`src/rtl/remote_link_pkg.sv`:
```
// Shared definitions for the player-state serial link (receiver now, packer later).
package remote_link_pkg;

    localparam logic [7:0] SYNC_BYTE = 8'hA5;

    typedef enum logic [2:0] {HUNT, B0, B1, B2, CHK} pkt_state_t;

    typedef enum logic [2:0] {IDLE, START, DATA, STOP, WAIT_IDLE} bit_state_t;

    function automatic logic [7:0] pkt_chk(input logic [7:0] b0,
                                           input logic [7:0] b1,
                                           input logic [7:0] b2);
        return b0 ^ b1 ^ b2;
    endfunction

endpackage

```
`src/rtl/uart_rx_byte.sv`:
```
// 8N1 UART byte receiver: 2-FF synchronizer, mid-bit sampling, glitch reject, frame-error report.
module uart_rx_byte
    import remote_link_pkg::*;
#(
    parameter int CLKS_PER_BIT = 868
) (
    input  logic       clk,
    input  logic       rst,
    input  logic       rx,
    output logic       byte_valid,
    output logic [7:0] data,
    output logic       frame_err
);

    localparam int CW = $clog2(CLKS_PER_BIT);
    localparam logic [CW-1:0] BIT_LAST  = CW'(CLKS_PER_BIT - 1);
    localparam logic [CW-1:0] HALF_LAST = CW'(CLKS_PER_BIT / 2 - 1);

    logic          rx_meta, rx_s;
    bit_state_t    state_q, state_d;
    logic [CW-1:0] cnt_q, cnt_d;
    logic [2:0]    bit_q, bit_d;
    logic [7:0]    shift_q, shift_d;
    logic          byte_valid_d, frame_err_d;

    always_comb begin
        // NOTE: every signal gets a default first so no path leaves it unassigned (no latch).
        state_d      = state_q;
        cnt_d        = cnt_q + 1'b1;
        bit_d        = bit_q;
        shift_d      = shift_q;
        byte_valid_d = 1'b0;
        frame_err_d  = 1'b0;
        case (state_q)
            IDLE: begin
                cnt_d = '0;
                if (!rx_s) state_d = START;
            end
            START: if (cnt_q == HALF_LAST) begin
                cnt_d   = '0;
                bit_d   = '0;
                state_d = rx_s ? IDLE : DATA;
            end
            DATA: if (cnt_q == BIT_LAST) begin
                cnt_d   = '0;
                shift_d = {rx_s, shift_q[7:1]};
                bit_d   = bit_q + 1'b1;
                if (bit_q == 3'd7) state_d = STOP;
            end
            STOP: if (cnt_q == BIT_LAST) begin
                cnt_d = '0;
                if (rx_s) begin
                    byte_valid_d = 1'b1;
                    state_d      = IDLE;
                end else begin
                    frame_err_d = 1'b1;
                    state_d     = WAIT_IDLE;
                end
            end
            WAIT_IDLE: begin
                cnt_d = '0;
                if (rx_s) state_d = IDLE;
            end
            default: state_d = IDLE;
        endcase
    end

    always_ff @(posedge clk or negedge rst) begin
        if (!rst) begin
            rx_meta    <= 1'b1;
            rx_s       <= 1'b1;
            state_q    <= IDLE;
            cnt_q      <= '0;
            bit_q      <= '0;
            shift_q    <= '0;
            byte_valid <= 1'b0;
            frame_err  <= 1'b0;
        end else begin
            // NOTE: non-blocking so every register updates from pre-edge values.
            rx_meta    <= rx;
            rx_s       <= rx_meta;
            state_q    <= state_d;
            cnt_q      <= cnt_d;
            bit_q      <= bit_d;
            shift_q    <= shift_d;
            byte_valid <= byte_valid_d;
            frame_err  <= frame_err_d;
        end
    end

    assign data = shift_q;

endmodule

```
`src/rtl/remote_player_rx.sv`:
```
// Remote player-state receiver: deframes {SYNC,B0,B1,B2,CHK} into x/y/level.
// Optional inter-byte timeout enabled by defining REMOTE_RX_TIMEOUT_EN.
module remote_player_rx
    import remote_link_pkg::*;
#(
    parameter int CLKS_PER_BIT = 868
`ifdef REMOTE_RX_TIMEOUT_EN
    , parameter int TIMEOUT_BITS = 20
`endif
) (
    input  logic        clk,
    input  logic        rst,
    input  logic        rx,
    output logic [11:0] x_remote,
    output logic [11:0] y_remote,
    output logic [1:0]  level_remote,
    output logic        pkt_valid,
    output logic [7:0]  err_cnt
);

    logic       byte_valid, frame_err, timeout;
    logic [7:0] byte_data;
    logic [7:0] b0_q, b1_q, b2_q;
    pkt_state_t state_q, state_d;
    logic       load, err_inc;

    uart_rx_byte #(.CLKS_PER_BIT(CLKS_PER_BIT)) u_rx (
        .clk       (clk),
        .rst       (rst),
        .rx        (rx),
        .byte_valid(byte_valid),
        .data      (byte_data),
        .frame_err (frame_err)
    );

`ifdef REMOTE_RX_TIMEOUT_EN
    localparam int TO_CYCLES = TIMEOUT_BITS * CLKS_PER_BIT;
    localparam int TW        = $clog2(TO_CYCLES);
    logic [TW-1:0] idle_cnt;

    always_ff @(posedge clk or negedge rst) begin
        if (!rst)                            idle_cnt <= '0;
        else if (state_q == HUNT || byte_valid) idle_cnt <= '0;
        else                                 idle_cnt <= idle_cnt + 1'b1;
    end

    // A byte landing on the last idle cycle still counts as on time.
    assign timeout = (idle_cnt == TW'(TO_CYCLES - 1)) && !byte_valid;
`else
    assign timeout = 1'b0;
`endif

    always_comb begin
        state_d = state_q;
        load    = 1'b0;
        err_inc = 1'b0;
        if (state_q != HUNT && (frame_err || timeout)) begin
            state_d = HUNT;
            err_inc = 1'b1;
        end else if (byte_valid) begin
            case (state_q)
                HUNT: if (byte_data == SYNC_BYTE) state_d = B0;
                B0:   state_d = B1;
                B1:   state_d = B2;
                B2:   state_d = CHK;
                CHK: begin
                    state_d = HUNT;
                    if (byte_data == pkt_chk(b0_q, b1_q, b2_q)) load    = 1'b1;
                    else                                        err_inc = 1'b1;
                end
                default: state_d = HUNT;
            endcase
        end
    end

    always_ff @(posedge clk or negedge rst) begin
        if (!rst) begin
            state_q      <= HUNT;
            b0_q         <= '0;
            b1_q         <= '0;
            b2_q         <= '0;
            x_remote     <= '0;
            y_remote     <= '0;
            level_remote <= '0;
            pkt_valid    <= 1'b0;
            err_cnt      <= '0;
        end else begin
            state_q   <= state_d;
            pkt_valid <= load;
            if (byte_valid) begin
                case (state_q)
                    B0:      b0_q <= byte_data;
                    B1:      b1_q <= byte_data;
                    B2:      b2_q <= byte_data;
                    default: ;
                endcase
            end
            if (load) begin
                x_remote     <= {1'b0, b1_q[2:0], b0_q};
                y_remote     <= {1'b0, b2_q[5:0], b1_q[7:3]};
                level_remote <= b2_q[7:6];
            end
            if (err_inc && err_cnt != 8'hFF) err_cnt <= err_cnt + 8'd1;
        end
    end

endmodule

```
`config.mk`:
```
export PLATFORM = ihp-sg13g2
export DESIGN_NAME = remote_player_rx
export DESIGN_NICKNAME = d
export VERILOG_FILES = /design/src/rtl/remote_link_pkg.sv /design/src/rtl/uart_rx_byte.sv /design/src/rtl/remote_player_rx.sv
export SDC_FILE = /design/constraint.sdc
export NUM_CORES = 1
export LEC_CHECK = 0
export BUFFER_PORTS_ARGS = -buffer_cell sg13g2_buf_2
export CORE_MARGIN = 20
export CORE_UTILIZATION = 40
export CTS_CLUSTER_SIZE = 7
export DETAILED_ROUTE_END_ITERATION = 16
export SLEW_MARGIN = 0
export SYNTH_ARGS = -nofsm -noshare
export SYNTH_HDL_FRONTEND = slang
export SYNTH_HIERARCHICAL = 1
export SYNTH_SLANG_ARGS = --single-unit
```
`constraint.sdc`:
```
create_clock -name clk -period 1.8 [get_ports clk]
set_input_delay 0.27 -clock clk [delete_from_list [all_inputs] [get_ports clk]]
set_output_delay 0.27 -clock clk [all_outputs]
set_load 0.02 [all_outputs]
```
Word-level counts from Yosys, hierarchy flattened
Index checks and enable logic that the tools add are counted.
Widths: inputs -> output; s select.
{"block": "word_totals", "romBits": 0, "memories": 0, "in_bits": 3, "ramBits": 0, "regBits": 88, "latch_bits": 0, "word_cells": 92}
{"block": "op_classes", "n_addsub": 3, "bitwise": 2, "shift": 0, "n_mul": 0, "n_reduce_logical": 16, "n_lt_le_gt_ge": 0, "div_mod_pow": 0, "eq_ne": 21, "n_mux": 33}
{"cell": "$mux 3", "n": 12}
{"cell": "$pmux 10 s3", "n": 1}
{"cell": "$mux 10", "n": 2}
{"cell": "$xor 8x8->8", "n": 2}
{"cell": "$pmux 3 s5", "n": 1}
{"cell": "$mux 1", "n": 14}
{"cell": "$eq 3x2->1 const B", "n": 4}
{"cell": "$pmux 3 s4", "n": 1}
{"cell": "$add 10x1->10 const B", "n": 1}
{"cell": "$eq 10x10->1 const B", "n": 1}
{"cell": "$eq 10x9->1 const B", "n": 1}
{"cell": "$ne 2x1->1 const B", "n": 5}
{"cell": "$reduce_and 2->1", "n": 5}
{"cell": "$eq 3x3->1 const B", "n": 3}
{"cell": "$add 8x1->8 const B", "n": 1}
{"cell": "$eq 8x8->1", "n": 1}
{"cell": "$eq 8x8->1 const B", "n": 1}
{"cell": "$ne 8x8->1 const B", "n": 1}
{"cell": "$eq 3x1->1 const B", "n": 2}
{"cell": "$logic_not 3->1", "n": 2}
{"cell": "$pmux 3 s2", "n": 1}
{"cell": "$reduce_and 6->1", "n": 1}
{"cell": "$reduce_bool 2->1", "n": 2}
{"cell": "$reduce_or 2->1", "n": 2}
{"cell": "7 further kinds", "n": 8}

Longest topological paths before layout
Gate-level depths: netlist of run 1.
{"block": "logic_depth", "ltp_word": 8, "mapped_depth": 8, "mapped_depth_nobuf": 6}

Cells and area by module
Netlist of run 1, hierarchy kept.
{"module": "remote_player_rx", "seq_area_each_um2": 2939.3, "cells_each": 203, "instances": 1, "area_each_um2": 4915.2}
{"module": "uart_rx_byte", "seq_area_each_um2": 1371.7, "cells_each": 123, "instances": 1, "area_each_um2": 2405.9}

Least setup slack after synthesis of run 1
OpenSTA, ideal clock, no wires.
{"block": "synth_path", "path_type": "reg-to-reg", "startpoint": "reg u_rx.shift_q[6] (netlist: u_rx/data[6])", "endpoint": "reg err_cnt[5]", "setup_ps": 125, "stages_incl_launch_ff": 8, "path_slack_ps": 641, "period_less_slack_ps": 1159, "n_path_buf": 1, "required_ps": 1675, "arrival_ps": 1034, "cell_sequence": "dfrbpq_1 > xor2_1 > xnor2_1 > nor4_2 > a21o_1 > buf_8 > a221oi_1 > xor2_1"}
{"block": "synth_between", "elab_chain_len": 6}
{"item": "from (decl)", "line_no": "uart_rx_byte.sv:23", "source": "logic [7:0] shift_q, shift_d;"}
{"item": "from (signal assigned)", "line_no": "uart_rx_byte.sv:85", "source": "shift_q <= shift_d;"}
{"item": "$eq 8x8->1", "line_no": "remote_player_rx.sv:68", "source": "if (byte_data == pkt_chk(b0_q, b1_q, b2_q)) load = 1'b1;"}
{"item": "$mux 1", "line_no": "remote_player_rx.sv:68"}
{"item": "$mux 1", "line_no": "remote_player_rx.sv:61", "source": "case (state_q)"}
{"item": "$mux 1", "line_no": "remote_player_rx.sv:60", "source": "end else if (byte_valid) begin"}
{"item": "$mux 1", "line_no": "remote_player_rx.sv:57", "source": "if (state_q != HUNT && (frame_err || timeout)) begin"}
{"item": "$logic_and 1x1->1", "line_no": "remote_player_rx.sv:103", "source": "if (err_inc && err_cnt != 8'hFF) err_cnt <= err_cnt + 8'd1;"}
{"item": "to (signal assigned)", "line_no": "remote_player_rx.sv:103"}
{"item": "to (decl)", "line_no": "remote_player_rx.sv:18", "source": "output logic [7:0] err_cnt"}
Every way passes these cells.
A chain may end at the register's enable or synchronous reset.

Final worst setup path of run 1
{"block": "layout_path", "startpoint": "reg u_rx.shift_q[3] (netlist: u_rx/data[3])", "endpoint": "reg y_remote[4]"}
{"block": "layout_between", "elab_chain_len": 5}
{"item": "$eq 8x8->1", "line_no": "remote_player_rx.sv:68"}
{"item": "$mux 1", "line_no": "remote_player_rx.sv:68"}
{"item": "$mux 1", "line_no": "remote_player_rx.sv:61"}
{"item": "$mux 1", "line_no": "remote_player_rx.sv:60"}
{"item": "$mux 1", "line_no": "remote_player_rx.sv:57"}
{"item": "to (signal assigned)", "line_no": "remote_player_rx.sv:100", "source": "y_remote <= {1'b0, b2_q[5:0], b1_q[7:3]};"}
{"item": "to (decl)", "line_no": "remote_player_rx.sv:15", "source": "output logic [11:0] y_remote,"}
Every way passes these cells.

==> metrics.csv, run 1 <==
stage;metric;value;unit
synth;avgSynthCellArea;22.5;um2
cells_and_area;regArea;4310;um2
clocking;ctsResizeCount;0;
sta;finalCriticalPeriod;1.49;ns
cells_and_area;syn_to_final_growth;10.8;%
sta;fanout_violations;1;
synth;yosysUniqueCellTypes;32;
route;avgRoutedWirePerCell;25.7;um
power;cellLeakagePower;0.653;uW
global_route;grt_overflow_total;0;
clocking;cts_setup_buffers;0;
floorplan;start_util;41.0;%
run_status;violations;max-fanout violations;
cells_and_area;fillerInstances;1019;
synth;synth_xor_area_share;7.53;%
sta;drv_slew;0;
placement;place_inst;376;
clocking;cts.sinks;88;
global_route;grt_use_total;4.83;%
synth;synth_cells;326;
global_route;busiest_layer;Metal2;
route;via_per_inst;6.26;
clocking;hold_buffers;0;
critical_path;worstSetupStartpointType;flip-flop;
synth;synthSimpleGateAreaFrac;12.5;%
power;p_sw;593;uW
clocking;clk_pin_slew_worst_paths;0.03;ns
floorplan;io_pins;38;
power;p_int;3440;uW
power;power_frac_comb;2.9;%
synth;synth_area;7320;um2
sta;finalHoldViolCount;0;
job;drv_cap;0;
sta;fmax;0.670;GHz
sta;setup_viol;0;
clocking;cts_tree;done;
worst_hold_path;hp-class;primary input to flip-flop;
synth;synth_commonest_cells;88 x dfrbpq_1, 58 x mux2_1, 30 x nor2_1;
route;drtIter0Drc;59;
sta;relSlewSlack;88.8;%
synth;synth.largest_area_cell;dfrbpq_1;
sta;tns;0;ns
critical_path;worstPathArrival;1.71;ns
power;switching_share;14.7;%
global_route;antenna_found_initial;0;
synth;synth_flop_cell;dfrbpq_1;
synth;synthTopCellsByArea;dfrbpq_1 59%, mux2_1 14%, xnor2_1 4.8%;
clocking;clockRootBuffer;buf_4;
clocking;ctsLongestPathBuffers;2;
synth;ys_warn_count;4;
cells_and_area;layoutNonFillerInstCount;401;
cells_and_area;drive_above_1_share;15.0;%
global_route;grt_max_degree;17;
global_route;first_global_vias;2694;
sta;worst_slew_pin_slew;0.280;ns
synth;yosys.cell_count.top_type;dfrbpq_1;
global_route;grt_pass1_wl;17.0;mm
power;clkPwrFrac;28.6;%
route;drt_pass1_iterations;4;
sta;fin_crit_sh;82.9;%
floorplan;die_h;175;um
critical_path;worst_ep_required_time;2.02;ns
synth;synth-seq-area-share;58.9;%
synth;synth_compound_area_share;3.52;%
power;sequentialPowerShare;68.5;%
route;antenna_left;0;
placement;post-dp-hpwl;7.78;mm
global_route;grtUsagemetal4;0;%
synth;muxShareOfSynthArea;14.4;%
floorplan;core_area;17800;um2
floorplan;fp.dieW;175;um
critical_path;critical_path_class;flip-flop to flip-flop;
global_route;metal2_usage;11.6;%
clocking;cts_buffers;17;
floorplan;design.die.area;30700;um2
critical_path;cp_max_fo;8;
synth;synth_comb_area_leader;multiplexers;
power;ir_drop;3.99;mV
global_route;use_metal3;8.14;%
synth;yosysTopAreaCellShare;58.9;%
floorplan;num_rows;35;
run_status;status;finished with violations;
route;totalWireLength;10.3;mm
cells_and_area;multi_input_area;2770;um2
cells_and_area;nNetsFinal;398;
route;vias;2512;
route;remaining_drc_errors;0;
synth;synth_seq_cells;88;
floorplan;taps;0;
clocking;cts-htree-levels;4;
critical_path;end_kind;flip-flop;
placement;gp_congestion;0.479;
power;p_per_area;497;nW/um2
clocking;insertion_delay;0.33;ns
cells_and_area;n_antenna_cell;0;
sta;rsz0062_at_grt;false;
placement;portBuffers;35;
sta;clock_skew;0.00434;ns
==> worst max-delay path, cell delays in order (launching register included) <==
cell and delay, ns:
dfrbpq_1 0.23, xnor2_1 0.13, xnor2_1 0.13, nor4_2 0.19, nand3_1 0.28, buf_1 0.24
mux2_1 0.17
==> cells in the final DEF, fill, tap and decap left out, drive strengths merged <==
master,synthesis,routed
dfrbpq,88,88
buf,12,78
mux2,58,58
nor2,31,31
xnor2,24,24
inv,11,19
xor2,14,14
nand2,11,11
nand3,8,8
a21oi,8,8
nand4,7,7
nor4,7,7
nand3b,6,6
o21ai,6,6
nand2b,6,6
and4,5,5
a221oi,5,5
and2,4,4
nor3,3,3
and3,3,3
nor2b,3,3
a21o,2,2
a22oi,2,2
tielo,1,2
or2,1,1
==> logic make-up after synthesis <==
family,after synthesis
AND/OR/NAND/NOR,95
flip-flops,88
multiplexers,58
XOR/XNOR,38
AO/OA/AOI/OAI,23
buffers and inverters,23
other,1
==> layer usage <==
layer   vias to the layer above  wire length [um]
Metal1                     1353                 -
Metal2                     1147              5500
Metal3                       12              4740
Metal4                        0                50
Metal5                        -                 0
==> per-stage QoR <==
step | instance area, um2 | setup WS [ns] | power, uW | utilization (%) | hold slack, ns
3_3_place_gp | 7670 | 0.344 | 2900 | 43.0 | 0.185
4_1_cts | 8110 | 0.288 | 4060 | 45.4 | 0.0196
5_1_grt | 8110 | 0.163 | 4150 | 45.4 | 0.0100
2_1_floorplan | 7330 | 0.641 | 2860 | - | 0.184
3_5_place_dp | 7670 | 0.297 | 2900 | 43.0 | 0.187
6_report | 8110 | 0.308 | 4030 | 45.4 | 0.0406
==> power by group through the flow <==
stage | Combinational (uW) | Sequential, uW | Clock, uW
3_5_place_dp | 118 | 2790 | 0
6_report | 117 | 2760 | 1150
2_1_floorplan | 85.4 | 2770 | 0
3_3_place_gp | 116 | 2780 | 0
5_1_grt | 133 | 2760 | 1250
4_1_cts | 119 | 2760 | 1190
==> layout make-up <==
cell class              instances  share of cell area, %
repair buffers                 61                   6.33
clock buffers                  17                   4.83
multi-input cells             214                   34.2
inverters                      11                  0.738
clock inverters                 8                  0.537
flip-flops and latches         88                   53.2
tie cells                       2                  0.179
==> state kept, by name, indices dropped and copies added (netlist names) <==
name             cells
y_remote            11
u_rx/frame_err       1
u_rx/cnt_q          10
u_rx/byte_valid      1
pkt_valid            1
state_q              3
u_rx/state_q         3
b0_q                 8
x_remote            11
u_rx/bit_q           3
u_rx/data            8
b2_q                 8
level_remote         2
b1_q                 8
u_rx/rx_meta         1
u_rx/rx_s            1
err_cnt              8
==> path summary, 6_finish.rpt <==
kind / cells after the start / from / slack, ns / to
max: 6 / u_rx/data[3] / 0.31 / y_remote[4]
min: 2 / rx / 0.04 / u_rx/rx_meta
max reg2reg: 6 / u_rx/data[3] / 0.31 / y_remote[4]
min reg2reg: 0 / u_rx/rx_meta / 0.19 / u_rx/rx_s
max in group asynchronous: 3 / rst / 1.15 / y_remote[7]
min in group asynchronous: 2 / rst / 0.31 / state_q[1]
No activity file was read; power rests on OpenSTA's default activity.
==> run 2: changes to the inputs <==
- clock period: 1.8 -> 1.3 ns (I/O delays scaled with it)
==> run 2 against run 1 <==
Effect of this change:
- final cell count is 8.0% higher
- the run still ends with max-fanout violations unresolved
- sequential power rose by 38%
- critical path depth is 1 higher
- global-route usage grew 0.37 points
- non-clock buffer count up 32
- fmax increased by 16%
- clock skew decreased by 0.0014 ns
- largest power group unchanged
- register-to-register slack got worse by 0.29 ns
- die area unchanged
- first-iteration DRC count grew 29%
- worst hold slack improved by 0.064 ns
- largest cell class unchanged
==> metrics.csv, run 2 (synthesized netlist as in run 1, its figures left out) <==
stage;metric;value;unit;change
run_status;status;finished with violations;;
run_status;violations;max-fanout violations;;
clocking;insertion_delay;0.33;ns;about the same
power;p_per_area;663;nW/um2;+33%
clocking;cts_tree;done;;
global_route;grt_max_degree;17;;unchanged
critical_path;end_kind;flip-flop;;
route;antenna_left;0;;unchanged
route;drt_pass1_iterations;4;;unchanged
critical_path;startpoint;b1_q[6];;
critical_path;critical_path_class;flip-flop to flip-flop;;
route;totalWireLength;11.3;mm;+10%
sta;fin_crit_sh;98.9;%;+16 points
power;cellLeakagePower;0.634;uW;-2.8%
global_route;grt_overflow_total;0;;unchanged
sta;finalHoldViolCount;0;;unchanged
clocking;cts_buffers;17;;unchanged
critical_path;worst_ep_required_time;1.51;ns;-0.51 ns
critical_path;cp_max_fo;5;;-3
job;drv_cap;0;;unchanged
cells_and_area;design_area;8490;um2;+4.7%
cells_and_area;final_cell_mix;79 x dfrbpq_1, 58 x mux2_1, 44 x buf_1;;
sta;relSlewSlack;89.0;%;+0.15 points
power;ir_drop;7.58;mV;+90%
sta;finalCriticalPeriod;1.29;ns;-0.207 ns
floorplan;fp.dieW;175;um;unchanged
sta;fanout_violations;1;;unchanged
route;avgRoutedWirePerCell;26.1;um;+1.9%
cells_and_area;fillerInstances;1010;;-0.88%
clocking;cts-htree-levels;4;;unchanged
placement;place_area;7910;um2;+3.0%
cells_and_area;final_common_cell;dfrbpq_1;;
cells_and_area;nNetsFinal;430;;+8.0%
critical_path;worstPathArrival;1.50;ns;-0.21 ns
critical_path;worstRegToRegCells;7;;+1
cells_and_area;post-route-util;47.6;%;+2.1 points
global_route;grt_use_total;5.20;%;+0.37 points
floorplan;taps;0;;unchanged
floorplan;design.die.area;30700;um2;unchanged
cells_and_area;n_antenna_cell;0;;unchanged
critical_path;r2r-start;b1_q[6];;
sta;rsz0062_at_grt;true;;
global_route;first_global_vias;2848;;+5.7%
placement;gp_congestion;0.482;;+0.58%
clocking;cts.sinks;88;;unchanged
cells_and_area;drive_above_1_share;18.9;%;+4.0 points
route;via_per_inst;6.15;;-1.9%
route;vias;2661;;+5.9%
clocking;clockRootBuffer;buf_4;;
route;remaining_drc_errors;0;;unchanged
sta;worst_slew_pin_slew;0.276;ns;-0.00370 ns
floorplan;io_pins;38;;unchanged
floorplan;num_rows;35;;unchanged
floorplan;core_area;17800;um2;unchanged
sta;tns;0;ns;unchanged
critical_path;r2r_end;x_remote[8];;
cells_and_area;syn_to_final_growth;16.0;%;
sta;fmax;0.778;GHz;+16%
clocking;ctsLongestPathBuffers;2;;unchanged
sta;setup_viol;0;;unchanged
route;drtIter0Drc;76;;+29%
sta;whs;0.104;ns;+0.0636 ns
clocking;clk_pin_slew_worst_paths;0.03;ns;about the same
placement;portBuffers;35;;unchanged
sta;clock_skew;0.00290;ns;-0.00144 ns
floorplan;die_h;175;um;unchanged
critical_path;rrSetupSlack;0.01;ns;-0.29 ns
critical_path;worstSetupStartpointType;flip-flop;;
global_route;grt_pass1_wl;18.1;mm;+6.6%
floorplan;start_util;41.0;%;unchanged
critical_path;setup.worst_path.end;x_remote[8];;
worst_hold_path;hp-class;primary input to async pin;;
sta;drv_slew;0;;unchanged
placement;post-dp-hpwl;8.43;mm;+8.3%
global_route;antenna_found_initial;0;;unchanged
cells_and_area;reg_top3;x_remote: 11 flops, y_remote: 11 flops, u_rx/cnt_q: 10 flops;;
-- run 2: critical path: stages (launching register included) --
cell and delay (ns):
dfrbpq_1 0.20, xnor2_1 0.13, xnor2_1 0.14, nor4_2 0.18, nand3_1 0.14, buf_4 0.14, buf_4 0.10, mux2_1 0.14
-- run 2: area by class of cell --
type	count	area [um2]	area share (%)
flip-flops and latches	88	4330	51.0
repair buffers	93	876	10.3
multi-input cells	214	2780	32.7
clock buffers	17	392	4.62
tie cells	2	14.5	0.171
inverters	11	59.9	0.705
clock inverters	8	43.5	0.513
-- run 2: worst min path at each step --
| stage | start | to | slack (ns) | depth (start not counted) |
|---|---|---|---|---|
| 2_1_floorplan | u_rx/rx_meta | u_rx/rx_s | 0.18 | 0 |
| 3_3_place_gp | u_rx/rx_meta | u_rx/rx_s | 0.19 | 0 |
| 3_5_place_dp | u_rx/rx_meta | u_rx/rx_s | 0.19 | 0 |
| 4_1_cts | rst | err_cnt[7] | 0.09 | 1 |
| 5_1_grt | rst | err_cnt[6] | 0.08 | 1 |
| 6_report | rst | err_cnt[6] | 0.10 | 1 |
-- run 2: metrics by stage --
| stage | setup slack (ns) | cells | total power (uW) |
|---|---|---|---|
| final | 0.0148 | 433 | 5630 |
| after global routing | -0.0976 | 433 | 5800 |
| after CTS | 0.00757 | 426 | 5680 |
| after detailed placement | 0.00972 | 400 | 4040 |
| after global placement | 0.0380 | 399 | 4030 |
| after floorplan | 0.141 | 327 | 3960 |
-- run 2: routing by layer --
metal   track usage [%]  wire length [um]
Metal3             8.53              5120
Metal4                0               102
Metal5                0                 0
Metal2             12.7              6100
-- run 2: repair_timing --
| item | in CTS | in global routing |
|---|---|---|
| gates resized for setup | 0 | 18 |
| setup endpoints to repair | 4 | 31 |
| setup buffers | 0 | 7 |
| hold buffers | 1 | 0 |
| hold endpoints to repair | 1 | 0 |
| pin swaps | 3 | 21 |
-- run 2: where the power goes --
group | switching, uW | internal (uW)
Clock | 678 | 946
Sequential | 43.7 | 3750
Combinational | 131 | 80.9
Total | 852 | 4780
